## config.mk

```make
export PLATFORM = ihp-sg13g2
export DESIGN_NAME = booth_mult_seq_flat
export DESIGN_NICKNAME = d
export VERILOG_FILES = /design/src/rtl/booth_mult_seq_if.sv /design/src/rtl/booth_mult_seq.sv /design/src/flat_wrapper.sv
export SDC_FILE = /design/constraint.sdc
export NUM_CORES = 1
export LEC_CHECK = 0
export BUFFER_PORTS_ARGS = -buffer_cell sg13g2_buf_4
export CORE_ASPECT_RATIO = 0.75
export CORE_UTILIZATION = 30
export DETAILED_ROUTE_END_ITERATION = 6
export GPL_TIMING_DRIVEN = 0
export PLACE_DENSITY = 0.55
export SLEW_MARGIN = 0
export SYNTH_ARGS = -nofsm -noshare
export SYNTH_HDL_FRONTEND = slang
export SYNTH_SLANG_ARGS = --single-unit
```

## constraint.sdc

```tcl
create_clock -name clk -period 4 [get_ports clk]
set_input_delay 0.4 -clock clk [delete_from_list [all_inputs] [get_ports clk]]
set_output_delay 0.4 -clock clk [all_outputs]
set_load 0.02 [all_outputs]
```

## src/rtl/booth_mult_seq_if.sv

```systemverilog
// Operand/result bundle for the sequential Booth multiplier.
// The master drives start and operands; the slave returns status and product.
interface booth_mult_seq_if #(
  parameter int WIDTH = 32
);
  logic             start;
  logic             is_signed;
  logic [WIDTH-1:0] multiplicand;
  logic [WIDTH-1:0] multiplier;
  logic             busy;
  logic             done;
  logic [WIDTH-1:0] result;
  logic [WIDTH-1:0] result_hi;
  logic             overflow;

  modport master (
    output start, is_signed, multiplicand, multiplier,
    input  busy, done, result, result_hi, overflow
  );

  modport slave (
    input  start, is_signed, multiplicand, multiplier,
    output busy, done, result, result_hi, overflow
  );
endinterface

```

## src/rtl/booth_mult_seq.sv

```systemverilog
// Radix-4 Booth multiplier retiring two product bits per cycle; start-to-done WIDTH/2+1 edges.
// start is ignored while busy; results are registered and held until the next completion.
module booth_mult_seq #(
  parameter int WIDTH = 32
) (
  input  logic            clk,
  input  logic            reset,
  booth_mult_seq_if.slave bus
);
  localparam int EW = WIDTH + 2;      // extended operand width
  localparam int UW = WIDTH + 4;      // accumulator upper part, holds +-2M without wrap
  localparam int N  = WIDTH / 2 + 1;
  localparam int CW = $clog2(N + 1);

  typedef enum logic [1:0] {IDLE, RUN, DONE} state_t;

  state_t            state, state_nxt;
  logic [UW-1:0]     acc_hi;
  logic [EW-1:0]     acc_lo;
  logic              acc_q;
  logic [EW-1:0]     mcand;
  logic              sgn_q;
  logic [CW-1:0]     cnt;

  logic              accept;
  logic              last;
  logic [2:0]        win;
  logic [UW-1:0]     m_ext;
  logic [UW-1:0]     mag;
  logic              neg;
  logic [UW-1:0]     sum;
  logic [UW-1:0]     hi_nxt;
  logic [EW-1:0]     lo_nxt;
  logic [2*WIDTH-1:0] prod;
  logic              ovf;

  assign accept = (state != RUN) && bus.start;
  assign last   = (state == RUN) && (cnt == CW'(1));

  always_ff @(posedge clk or posedge reset) begin
    if (reset) state <= IDLE;
    else       state <= state_nxt;
  end

  always_comb begin
    state_nxt = state;
    case (state)
      IDLE:    if (bus.start) state_nxt = RUN;
      RUN:     if (last) state_nxt = DONE;
      DONE:    state_nxt = bus.start ? RUN : IDLE;
      default: state_nxt = IDLE;
    endcase
  end

  assign bus.busy = (state == RUN);
  assign bus.done = (state == DONE);

  assign win   = {acc_lo[1], acc_lo[0], acc_q};
  assign m_ext = {{(UW-EW){mcand[EW-1]}}, mcand};

  always_comb begin
    mag = '0;
    neg = 1'b0;
    case (win)
      3'b001, 3'b010: mag = m_ext;
      3'b011:         mag = m_ext << 1;
      3'b100: begin mag = m_ext << 1; neg = 1'b1; end
      3'b101, 3'b110: begin mag = m_ext; neg = 1'b1; end
      default:        mag = '0;
    endcase
  end

  // Subtraction as one's complement plus carry-in
  assign sum    = acc_hi + (neg ? ~mag : mag) + UW'(neg);
  assign hi_nxt = {{2{sum[UW-1]}}, sum[UW-1:2]};
  assign lo_nxt = {sum[1:0], acc_lo[EW-1:2]};
  assign prod   = {hi_nxt[WIDTH-3:0], lo_nxt};
  assign ovf    = sgn_q ? (prod[2*WIDTH-1:WIDTH] != {WIDTH{prod[WIDTH-1]}})
                        : (prod[2*WIDTH-1:WIDTH] != '0);

  always_ff @(posedge clk or posedge reset) begin
    if (reset) begin
      acc_hi        <= '0;
      acc_lo        <= '0;
      acc_q         <= 1'b0;
      mcand         <= '0;
      sgn_q         <= 1'b0;
      cnt           <= '0;
      bus.result    <= '0;
      bus.result_hi <= '0;
      bus.overflow  <= 1'b0;
    end else if (accept) begin
      mcand  <= {{2{bus.is_signed & bus.multiplicand[WIDTH-1]}}, bus.multiplicand};
      acc_lo <= {{2{bus.is_signed & bus.multiplier[WIDTH-1]}}, bus.multiplier};
      acc_hi <= '0;
      acc_q  <= 1'b0;
      sgn_q  <= bus.is_signed;
      cnt    <= CW'(N);
    end else if (state == RUN) begin
      acc_hi <= hi_nxt;
      acc_lo <= lo_nxt;
      acc_q  <= acc_lo[1];
      cnt    <= cnt - CW'(1);
      if (last) begin
        bus.result    <= prod[WIDTH-1:0];
        bus.result_hi <= prod[2*WIDTH-1:WIDTH];
        bus.overflow  <= ovf;
      end
    end
  end
endmodule

```

## src/flat_wrapper.sv

```systemverilog
// flat-port wrapper written by rule: the top's interface ports become plain ports
module booth_mult_seq_flat 
#(
  parameter int WIDTH = 32
)
  (clk, reset, bus_start, bus_is_signed, bus_multiplicand, bus_multiplier, bus_busy, bus_done, bus_result, bus_result_hi, bus_overflow);
  booth_mult_seq_if #(.WIDTH(WIDTH)) bus_i ();
  input  logic clk;
  input  logic reset;
  input wire logic [$bits(bus_i.start)-1:0] bus_start;
  input wire logic [$bits(bus_i.is_signed)-1:0] bus_is_signed;
  input wire logic [$bits(bus_i.multiplicand)-1:0] bus_multiplicand;
  input wire logic [$bits(bus_i.multiplier)-1:0] bus_multiplier;
  output wire logic [$bits(bus_i.busy)-1:0] bus_busy;
  output wire logic [$bits(bus_i.done)-1:0] bus_done;
  output wire logic [$bits(bus_i.result)-1:0] bus_result;
  output wire logic [$bits(bus_i.result_hi)-1:0] bus_result_hi;
  output wire logic [$bits(bus_i.overflow)-1:0] bus_overflow;
  assign bus_i.start = bus_start;
  assign bus_i.is_signed = bus_is_signed;
  assign bus_i.multiplicand = bus_multiplicand;
  assign bus_i.multiplier = bus_multiplier;
  assign bus_busy = bus_i.busy;
  assign bus_done = bus_i.done;
  assign bus_result = bus_i.result;
  assign bus_result_hi = bus_i.result_hi;
  assign bus_overflow = bus_i.overflow;
  booth_mult_seq #(.WIDTH(WIDTH)) u_core (.clk(clk), .reset(reset), .bus(bus_i));
endmodule
```

=== Word-level counts from Yosys, hierarchy flattened ===
Cells that the tools add are included.

* Flip-flop bits (word level): 177
* Bits in latches: 0
* Bits in writable memories: 0
* Bits in read-only memories: 0
* Bits of input ports: 68
* Output and inout port bits: 67
* Word-level logic and storage cells: 56
* Memories kept: 0

* Add/sub/neg operators: 3
* Multipliers: 0
* Divide/modulo/power cells: 0
* Order comparisons: 0
* Equality and inequality tests: 13
* Shift operators: 0
* Mux-type cells: 16
* Bitwise gates (word level): 4
* Reductions and logical operators: 10

{| class="wikitable"
|+ Operators by type and width
! operator !! number
|-
| $mux W36 || 3
|-
| $pmux W36 S2 || 1
|-
| $mux W34 || 2
|-
| $add A36 B1 Y36 || 1
|-
| $add A36 B36 Y36 || 1
|-
| $not A36 Y36 || 1
|-
| $ne A32 B32 Y1 || 1
|-
| $reduce_bool A32 Y1 || 1
|-
| $mux W5 || 2
|-
| $eq A3 B3 Y1 const B || 3
|-
| $eq A3 B2 Y1 const B || 2
|-
| $pmux W2 S3 || 1
|-
| $eq A5 B1 Y1 const B || 1
|-
| $mux W1 || 5
|-
| $sub A5 B1 Y5 const B || 1
|-
| $mux W2 || 2
|-
| $ne A2 B1 Y1 const B || 2
|-
| $reduce_or A4 Y1 || 1
|-
| $eq A3 B1 Y1 const B || 1
|-
| $reduce_and A3 Y1 || 1
|-
| $reduce_or A3 Y1 || 1
|-
| $and A1 B1 Y1 || 2
|-
| $eq A2 B1 Y1 const B || 1
|-
| $eq A2 B2 Y1 const B || 1
|-
| other kinds (7) || 8
|}

=== Depth between registers and ports, before layout ===
Gate-level depths: netlist of the first run.

* Depth after elaboration: 9
* Gate-level depth with buffers: 23
* Depth with buffers taken out: 16

=== Least setup slack after synthesis of the first run ===
OpenSTA, ideal clock, no wires.

* Kind: register to register
* Start point: register u_core.acc_lo[1]
* End point: register u_core.bus.overflow (netlist name)
* Setup time: 136 ps
* Arrival time: 2583 ps
* Data required time: 3864 ps
* Setup slack: 1281 ps
* Cell stages (with the launch flop): 23
* Path buffers: 7
* Period minus slack after synthesis: 2719 ps
* Cells stage by stage: dfrbpq_1 > buf_16 > buf_16 > buf_8 > buf_2 > xor2_1 > a221oi_1 > buf_1 > nand2b_1 > a21oi_1 > or3_1 > or2_1 > a221oi_1 > buf_2 > nor4_1 > or4_1 > buf_1 > nor3_1 > nand3_1 > o21ai_1 > nand4_1 > nor4_1 > a221oi_1

* Word-level cells in the longest chain between the ends: 9
* Elaborated cells on any way between the ends: 18
* Classes of those cells: add/sub: 2; eq/ne: 7; mux: 4; bitwise: 1; reduce/logical: 4

{| class="wikitable"
|+ RTL lines
! what !! line !! source
|-
| start: declaration || booth_mult_seq.sv:19 || <nowiki>logic [EW-1:0] acc_lo;</nowiki>
|-
| start signal: assignment || booth_mult_seq.sv:94 || <nowiki>acc_lo <= {{2{bus.is_signed & bus.multiplier[WIDTH-1]}}, bus.multiplier};</nowiki>
|-
| start signal: assignment || booth_mult_seq.sv:101 || <nowiki>acc_lo <= lo_nxt;</nowiki>
|-
| $eq A3 B1 Y1, or another cell as far along || booth_mult_seq.sv:64 || <nowiki>case (win)</nowiki>
|-
| $reduce_or A4 Y1 (no source line) / $reduce_or A2 Y1 (equally long branches) || -- ||
|-
| $pmux W36 S2 || booth_mult_seq.sv:64 ||
|-
| $not A36 Y36 || booth_mult_seq.sv:74 || <nowiki>assign sum = acc_hi + (neg ? ~mag : mag) + UW'(neg);</nowiki>
|-
| $mux W36 || booth_mult_seq.sv:74 ||
|-
| $add A36 B36 Y36 || booth_mult_seq.sv:74 ||
|-
| $add A36 B1 Y36 (*) || booth_mult_seq.sv:74 ||
|-
| $ne A32 B32 Y1 / $reduce_bool A32 Y1 (equally long branches) || booth_mult_seq.sv:78, booth_mult_seq.sv:79 ||
|-
| $mux W1 (*) || booth_mult_seq.sv:78 || <nowiki>assign ovf = sgn_q ? (prod[2*WIDTH-1:WIDTH] != {WIDTH{prod[WIDTH-1]}})</nowiki>
|}

Mark *: on every way between the ends. The rest lies on a longest branch, timed or not.
A chain may end at the register's enable or synchronous reset.

=== Worst setup path in the final report of the first run ===
* Start point: register u_core.acc_q
* End point: register u_core.bus.overflow (netlist name)

* Word-level cells in the longest chain between the ends: 9
* Elaborated cells on any way between the ends: 18
* Classes of those cells: add/sub: 2; eq/ne: 7; mux: 4; bitwise: 1; reduce/logical: 4

{| class="wikitable"
|+ RTL lines
! what !! line !! source
|-
| start: declaration || booth_mult_seq.sv:20 || <nowiki>logic acc_q;</nowiki>
|-
| start signal: assignment || booth_mult_seq.sv:102 || <nowiki>acc_q <= acc_lo[1];</nowiki>
|-
| $eq A3 B1 Y1, or another cell as far along || booth_mult_seq.sv:64 ||
|-
| $reduce_or A4 Y1 (no source line) / $reduce_or A2 Y1 (equally long branches) || -- ||
|-
| $pmux W36 S2 || booth_mult_seq.sv:64 ||
|-
| $not A36 Y36 || booth_mult_seq.sv:74 ||
|-
| $mux W36 || booth_mult_seq.sv:74 ||
|-
| $add A36 B36 Y36 || booth_mult_seq.sv:74 ||
|-
| $add A36 B1 Y36 (*) || booth_mult_seq.sv:74 ||
|-
| $ne A32 B32 Y1 / $reduce_bool A32 Y1 (equally long branches) || booth_mult_seq.sv:78, booth_mult_seq.sv:79 ||
|-
| $mux W1 (*) || booth_mult_seq.sv:78 ||
|}

Marks and branches as above.

==> impl_metrics.env, run 1 <==
export IMPL_status="finished with violations"
export IMPL_violations="fanout limit"
export IMPL_areaGrowthSynthToFinish_pct=26.0
export IMPL_die_y_um=254
export IMPL_worst_slew_pin_slew_ns=0.433
export IMPL_synth_fp_nets=1267
export IMPL_dr_pass1_iters=5
export IMPL_ys_types=37
export IMPL_grt_max_degree=17
export IMPL_grt_pass1_vias=10021
export IMPL_clk_pin_slew_worst_paths_ns=0.02
export IMPL_synth_cells=1199
export IMPL_crit_path_end_kind="register"
export IMPL_critPathTopFamily="simple AND/OR/NAND/NOR gates"
export IMPL_clockBufferDepth=3
export IMPL_finalHoldViolCount=0
export IMPL_grt_first_pass_wirelength_um=76200
export IMPL_required_ns=4.16
export IMPL_vias=9519
export IMPL_min_period_over_period=0.940
export IMPL_cp_data_arrival_time_ns=3.92
export IMPL_gp_congestion=0.509
export IMPL_ys_ff_latch=174
export IMPL_port_buffers=133
export IMPL_hp_start="u_core.bus.result_hi[15]$_DFFE_PP0P_"
export IMPL_criticalPathCategory="register to register"
export IMPL_path_buf_inv=9
export IMPL_yosysSeqAreaShare=0.444
export IMPL_num_antenna_cells=0
export IMPL_fin_nets=1549
export IMPL_crit_path_start_kind="register"
export IMPL_reg2regPathDepth=21
export IMPL_setup_violations=0
export IMPL_cts_tree="built"
export IMPL_wire_per_inst_um=34.7
export IMPL_cts_root_buf="buf_16"
export IMPL_drv_cap=0
export IMPL_r2r_start="u_core.acc_q$_DFFE_PP0P_"
export IMPL_rsz0062_at_grt="false"
export IMPL_multi_input_area_mm2=0.00943
export IMPL_core_area_mm2=0.0628
export IMPL_n_fill_cell=3950
export IMPL_drive_gt1_frac=0.154
export IMPL_drc_errors=0
export IMPL_overflow=0
export IMPL_synth_warnings=1
export IMPL_crit_chain="buf_8 > buf_8 > buf_1 > buf_8 > buf_2 > buf_2 > buf_2 > or3_1 > nand3_1 > a221oi_1 > buf_1 > a21oi_1 > xnor2_1 > nor4_1 > inv_1 > nor3_1 > nand4_1 > nor4_1 > mux2_1 > and4_1 > a221oi_1"
export IMPL_track_usage=0.0816
export IMPL_cp_slowest_cell="nand4_1"
export IMPL_cp_max_fo=8
export IMPL_hold_slack_ns=0.283
export IMPL_drt_total_wl_um=51800
export IMPL_slew_viol_final=0
export IMPL_io_pins=135
export IMPL_cts_sinks=174
export IMPL_slew_headroom=0.827
export IMPL_htree_num_levels=5
export IMPL_fp_row_count=57
export IMPL_hold_end="u_core.bus.result_hi[15]$_DFFE_PP0P_"
export IMPL_syn_area_mm2=0.0192
export IMPL_antenna_found_initial=0
export IMPL_cts_made_buffers=49
export IMPL_clock_latency_ns=0.30
export IMPL_critPathMaxStageDelay_ns=0.33
export IMPL_drv_fanout=1
export IMPL_hold_class="register to register"
export IMPL_seq_area_mm2=0.00852
export IMPL_fin_skew_ns=0.00774
export IMPL_reg2reg_to="u_core.bus.overflow$_DFFE_PP0P_"
export IMPL_die_w_um=327
export IMPL_num_tap_cells=0
export IMPL_dieArea_mm2=0.0830
export IMPL_drt_first_iter_violations=516
export IMPL_vias_per_cell=6.38
export IMPL_fin_crit_ns=3.76
export IMPL_detail_route_antenna_nets=0
export IMPL_syn_avg_cell_area_um2=16.0
export IMPL_holdPathStages=2
export IMPL_start_util=0.306
export IMPL_fmax_mhz=266
export IMPL_hpwl_um=41500
export IMPL_r2r_setup_slack_ns=0.24
==> worst reg2reg max path, delay by kind of cell (launching register included) <==
family	cells	stage delay, ns
AND/OR/NAND/NOR	7	1.46
flip-flops	1	0.18
multiplexers	1	0.14
AO/OA/AOI/OAI	3	0.47
buffers and inverters	9	1.10
XOR/XNOR	1	0.26
==> cell usage in the layout (no fill, tap or decap), types with 2 or more instances in the layout <==
master,synthesis,final
dfrbpq_1,174,174
buf_1,68,153
o21ai_1,145,145
buf_4,7,145
nand2_1,113,113
mux2_1,71,71
nor2_1,63,63
a21oi_1,62,62
inv_1,43,57
buf_16,4,53
nor2b_1,47,47
xor2_1,43,43
xnor2_1,40,40
nor3_1,39,39
nand3b_1,34,34
a221oi_1,31,31
nand2b_1,30,30
and2_1,26,26
nand3_1,25,25
a22oi_1,24,24
nor4_1,18,18
or2_1,17,17
a21o_1,17,17
buf_2,8,16
nand4_1,15,15
buf_8,6,6
or3_1,6,6
or4_1,5,5
and3_1,5,5
and3_2,3,3
and4_1,3,3
nor2b_2,2,2
==> logic make-up (layout without fill, tap and decap cells) <==
group | Yosys count | after routing | synth area share
XOR/XNOR | 83 | 83 | 0.0628
AO/OA/AOI/OAI | 280 | 280 | 0.147
buffers and inverters | 136 | 430 | 0.0639
multiplexers | 71 | 71 | 0.0672
flip-flops | 174 | 174 | 0.444
AND/OR/NAND/NOR | 455 | 455 | 0.215
==> registers in the layout (all words and copies together), names as in the netlist <==
signal	flops
u_core.state	2
u_core.acc_q	1
u_core.acc_hi	33
u_core.acc_lo	34
u_core.bus.overflow	1
u_core.bus.result	32
u_core.sgn_q	1
u_core.bus.result_hi	32
u_core.mcand	33
u_core.cnt	5
==> what timing repair did <==
action,CTS,global route
hold buffers,0,0
setup endpoints to repair,8,7
resized for setup,6,12
pin swaps,2,3
setup buffers,1,10
==> worst max-delay path by stage <==
stage | startpoint | to | cells after the start
6_report | u_core.acc_q$_DFFE_PP0P_ | u_core.bus.overflow$_DFFE_PP0P_ | 21
5_1_grt | u_core.acc_lo[0]$_DFFE_PP0P_ | u_core.bus.overflow$_DFFE_PP0P_ | 26
4_1_cts | u_core.acc_lo[1]$_DFFE_PP0P_ | u_core.bus.overflow$_DFFE_PP0P_ | 26
3_5_place_dp | u_core.acc_lo[1]$_DFFE_PP0P_ | u_core.bus.overflow$_DFFE_PP0P_ | 24
3_3_place_gp | reset | u_core.mcand[23]$_DFFE_PP0P_ | 2
2_1_floorplan | reset | u_core.acc_hi[0]$_DFFE_PP0P_ | 1
==> layout make-up <==
cell class	instances	area share
Clock buffer	49	0.0920
Inverter	43	0.00968
Timing Repair Buffer	231	0.111
Multi-Input combinational cell	889	0.390
Buffer	93	0.0411
Sequential cell	174	0.353
Clock inverter	14	0.00315
==> metal layers <==
metal | share of wire | wire length (um) | track usage | vias up
Metal1 | - | - | - | 4903
Metal2 | 0.45 | 23200 | 0.164 | 4439
Metal3 | 0.53 | 27300 | 0.158 | 167
Metal4 | 0.017 | 877 | 0.000872 | 10
Metal5 | 0.0078 | 404 | 0.00268 | -
==> cells in the mapped netlist <==
cell	number	area share
dfrbpq_1	174	0.44
o21ai_1	145	0.069
nand2_1	113	0.043
mux2_1	71	0.067
buf_1	68	0.026
nor2_1	63	0.024
a21oi_1	62	0.029
nor2b_1	47	0.022
inv_1	43	0.012
xor2_1	43	0.033
xnor2_1	40	0.030
nor3_1	39	0.018
nand3b_1	34	0.023
a221oi_1	31	0.023
nand2b_1	30	0.014
and2_1	26	0.012
nand3_1	25	0.012
a22oi_1	24	0.014
nor4_1	18	0.010
a21o_1	17	0.011
or2_1	17	0.0080
nand4_1	15	0.0085
buf_2	8	0.0038
buf_4	7	0.0053
buf_8	6	0.0074
or3_1	6	0.0040
and3_1	5	0.0033
or4_1	5	0.0038
buf_16	4	0.0095
and3_2	3	0.0020
and4_1	3	0.0023
nor2b_2	2	0.0013
a21oi_2	1	0.00076
and2_2	1	0.00057
nand2_2	1	0.00057
nor3_2	1	0.00085
nor4_2	1	0.0011
==> metrics by stage <==
step	setup slack (ns)	setup TNS (ns)	util	area, um2	instances
2_1_floorplan	0.435	0	-	19200	1199
5_1_grt	0.000255	0	0.385	24200	1493
6_report	0.239	0	0.385	24200	1493
4_1_cts	0.0123	0	0.383	24100	1483
3_5_place_dp	-0.489	-1.36	0.346	21700	1419
3_3_place_gp	-1.06	-162.53	0.336	21100	1332
Power of run 1 is left out: the tool's default activity adds up to more than one toggle a clock period on the data nets, which glitch-free logic cannot reach.
==> inputs of run 2 (changes only) <==
Settings changed: BUFFER_PORTS_ARGS -buffer_cell sg13g2_buf_4 to not set, DONT_BUFFER_PORTS set to 1, PLACE_DENSITY 0.55 to 0.52.
==> run 2 against run 1 <==
  * The flow still finishes with violations (fanout limit)
  * Global-route usage fell by 0.083 points
  * Utilization decreased by 3.0 points
  * Highest routed layer unchanged
  * Critical path depth up 3
==> impl_metrics.env, run 2 (synthesized netlist as in run 1, its figures left out) <==
export IMPL_grt_max_degree=17
export IMPL_wl_metal4_um=764
export IMPL_fin_util=0.355
export IMPL_cts_root_buf="buf_16"
export IMPL_worst_slew_pin_slew_ns=0.434
export IMPL_antenna_found_initial=0
export IMPL_cp_max_fo=8
export IMPL_cp_data_arrival_time_ns=3.95
export IMPL_min_period_over_period=0.947
export IMPL_fin_nets=1419
export IMPL_detail_route_antenna_nets=0
export IMPL_num_tap_cells=0
export IMPL_largest_register="u_core.acc_lo"
export IMPL_crit_path_end_kind="register"
export IMPL_dr_pass1_iters=5
export IMPL_cts_made_buffers=49
export IMPL_hold_slack_ns=0.215
export IMPL_cts_tree="built"
export IMPL_dieArea_mm2=0.0830
export IMPL_drive_gt1_frac=0.0726
export IMPL_hold_class="input pin to register"
export IMPL_slew_headroom=0.827
export IMPL_drt_metal2_wl_um=23300
export IMPL_violations="fanout limit"
export IMPL_crit_start="u_core.acc_lo[0]$_DFFE_PP0P_"
export IMPL_hpwl_um=41500
export IMPL_final_area_mm2=0.0223
export IMPL_clk_pin_slew_worst_paths_ns=0.02
export IMPL_post_dp_cell_area_mm2=0.0198
export IMPL_cts_sinks=174
export IMPL_metal3WireLength_um=27200
export IMPL_overflow=0
export IMPL_mostFrequentLayoutCell="dfrbpq_1"
export IMPL_gp_congestion=0.512
export IMPL_largestRegisters="u_core.acc_lo (34), u_core.acc_hi (33), u_core.mcand (33)"
export IMPL_grt_pass1_vias=9355
export IMPL_htree_num_levels=5
export IMPL_largest_reg_flops=34
export IMPL_wire_per_inst_um=37.8
export IMPL_io_pins=135
export IMPL_fin_skew_ns=0.00841
export IMPL_r2r_start="u_core.acc_lo[0]$_DFFE_PP0P_"
export IMPL_crit_path_start_kind="register"
export IMPL_vias_per_cell=6.67
export IMPL_layout_setup_ws_ns=0.212
export IMPL_top_layer="Metal5"
export IMPL_vias=9095
export IMPL_finalHoldViolCount=0
export IMPL_setup_violations=0
export IMPL_drv_cap=0
export IMPL_rsz0062_at_grt="false"
export IMPL_drt_total_wl_um=51600
export IMPL_die_w_um=327
export IMPL_hp_start="bus_is_signed"
export IMPL_status="finished with violations"
export IMPL_start_util=0.306
export IMPL_required_ns=4.16
export IMPL_drc_errors=0
export IMPL_num_antenna_cells=0
export IMPL_core_area_mm2=0.0628
export IMPL_fp_row_count=57
export IMPL_fin_crit_ns=3.79
export IMPL_criticalPathCategory="register to register"
export IMPL_areaGrowthSynthToFinish_pct=16.1
export IMPL_clock_latency_ns=0.30
export IMPL_grt_first_pass_wirelength_um=74300
export IMPL_die_y_um=254
export IMPL_clockBufferDepth=3
export IMPL_final_cell_mix="174 x dfrbpq_1, 155 x buf_1, 145 x o21ai_1"
export IMPL_port_buffers=0
export IMPL_drt_first_iter_violations=375
export IMPL_fmax_mhz=264
export IMPL_slew_viol_final=0
export IMPL_drv_fanout=1
export IMPL_track_usage=0.0807
export IMPL_ctsHoldBuffers=0
export IMPL_dp_slack_ns=-0.593
==> run 2: cell count changes in the layout (fill, tap and decap cells not counted), sizes merged <==
cell	change
buf	-130
==> run 2: final timing paths <==
| path | to | slack (ns) | depth (start not counted) |
|---|---|---|---|
| max | u_core.bus.overflow$_DFFE_PP0P_ | 0.21 | 24 |
| min | u_core.mcand[32]$_DFFE_PP0P_ | 0.22 | 2 |
| max reg2reg | u_core.bus.overflow$_DFFE_PP0P_ | 0.21 | 24 |
| min reg2reg | u_core.mcand[32]$_DFFE_PP0P_ | 0.29 | 2 |
| min in group asynchronous | u_core.bus.result_hi[9]$_DFFE_PP0P_ | 0.56 | 2 |
| max in group asynchronous | u_core.bus.result_hi[14]$_DFFE_PP0P_ | 2.61 | 5 |
==> run 2: cell type report <==
cell class / instances / area [um2]
fillers: 3980 / 40500
multi-input cells: 889 / 9430
flip-flops and latches: 174 / 8520
clock buffers: 49 / 2220
plain buffers: 92 / 985
repair buffers: 102 / 791
inverters: 43 / 234
clock inverters: 14 / 76.2
==> run 2: layer usage <==
| layer | vias to the layer above | global-route usage |
|---|---|---|
| Metal1 | 4625 | - |
| Metal4 | 8 | 0.000462 |
| Metal2 | 4307 | 0.165 |
| Metal3 | 155 | 0.155 |
| Metal5 | - | 0.00124 |
==> run 2: worst max-delay path, cell delays in order (launching register included) <==
cell and delay [ns]:
dfrbpq_1 0.21, buf_16 0.09, buf_2 0.14, xor2_1 0.12, buf_8 0.10, buf_2 0.15
buf_16 0.11, buf_2 0.14, buf_2 0.14, buf_4 0.15, a221oi_1 0.34, nor2_1 0.13
nor2_1 0.16, and2_1 0.13, nand3b_1 0.09, a221oi_1 0.22, o21ai_1 0.16, a221oi_1 0.27
o21ai_1 0.10, and3_2 0.12, buf_8 0.08, a21oi_2 0.09, xnor2_1 0.19, and4_1 0.18
a221oi_1 0.06
==> run 2: through the flow <==
stage                     cells  TNS, ns
after floorplan            1199        0
after global placement     1199  -155.07
after detailed placement   1287    -1.47
after CTS                  1351        0
after global routing       1363        0
final                      1363        0
==> run 2: what timing repair did <==
item / in CTS / in global routing
setup buffers: 1 / 13
endpoints found under the setup margin: 9 / 7
resized for setup: 8 / 11
pin swaps: 2 / 11
cloned: 0 / 0
Power of run 2 is left out for the same reason.
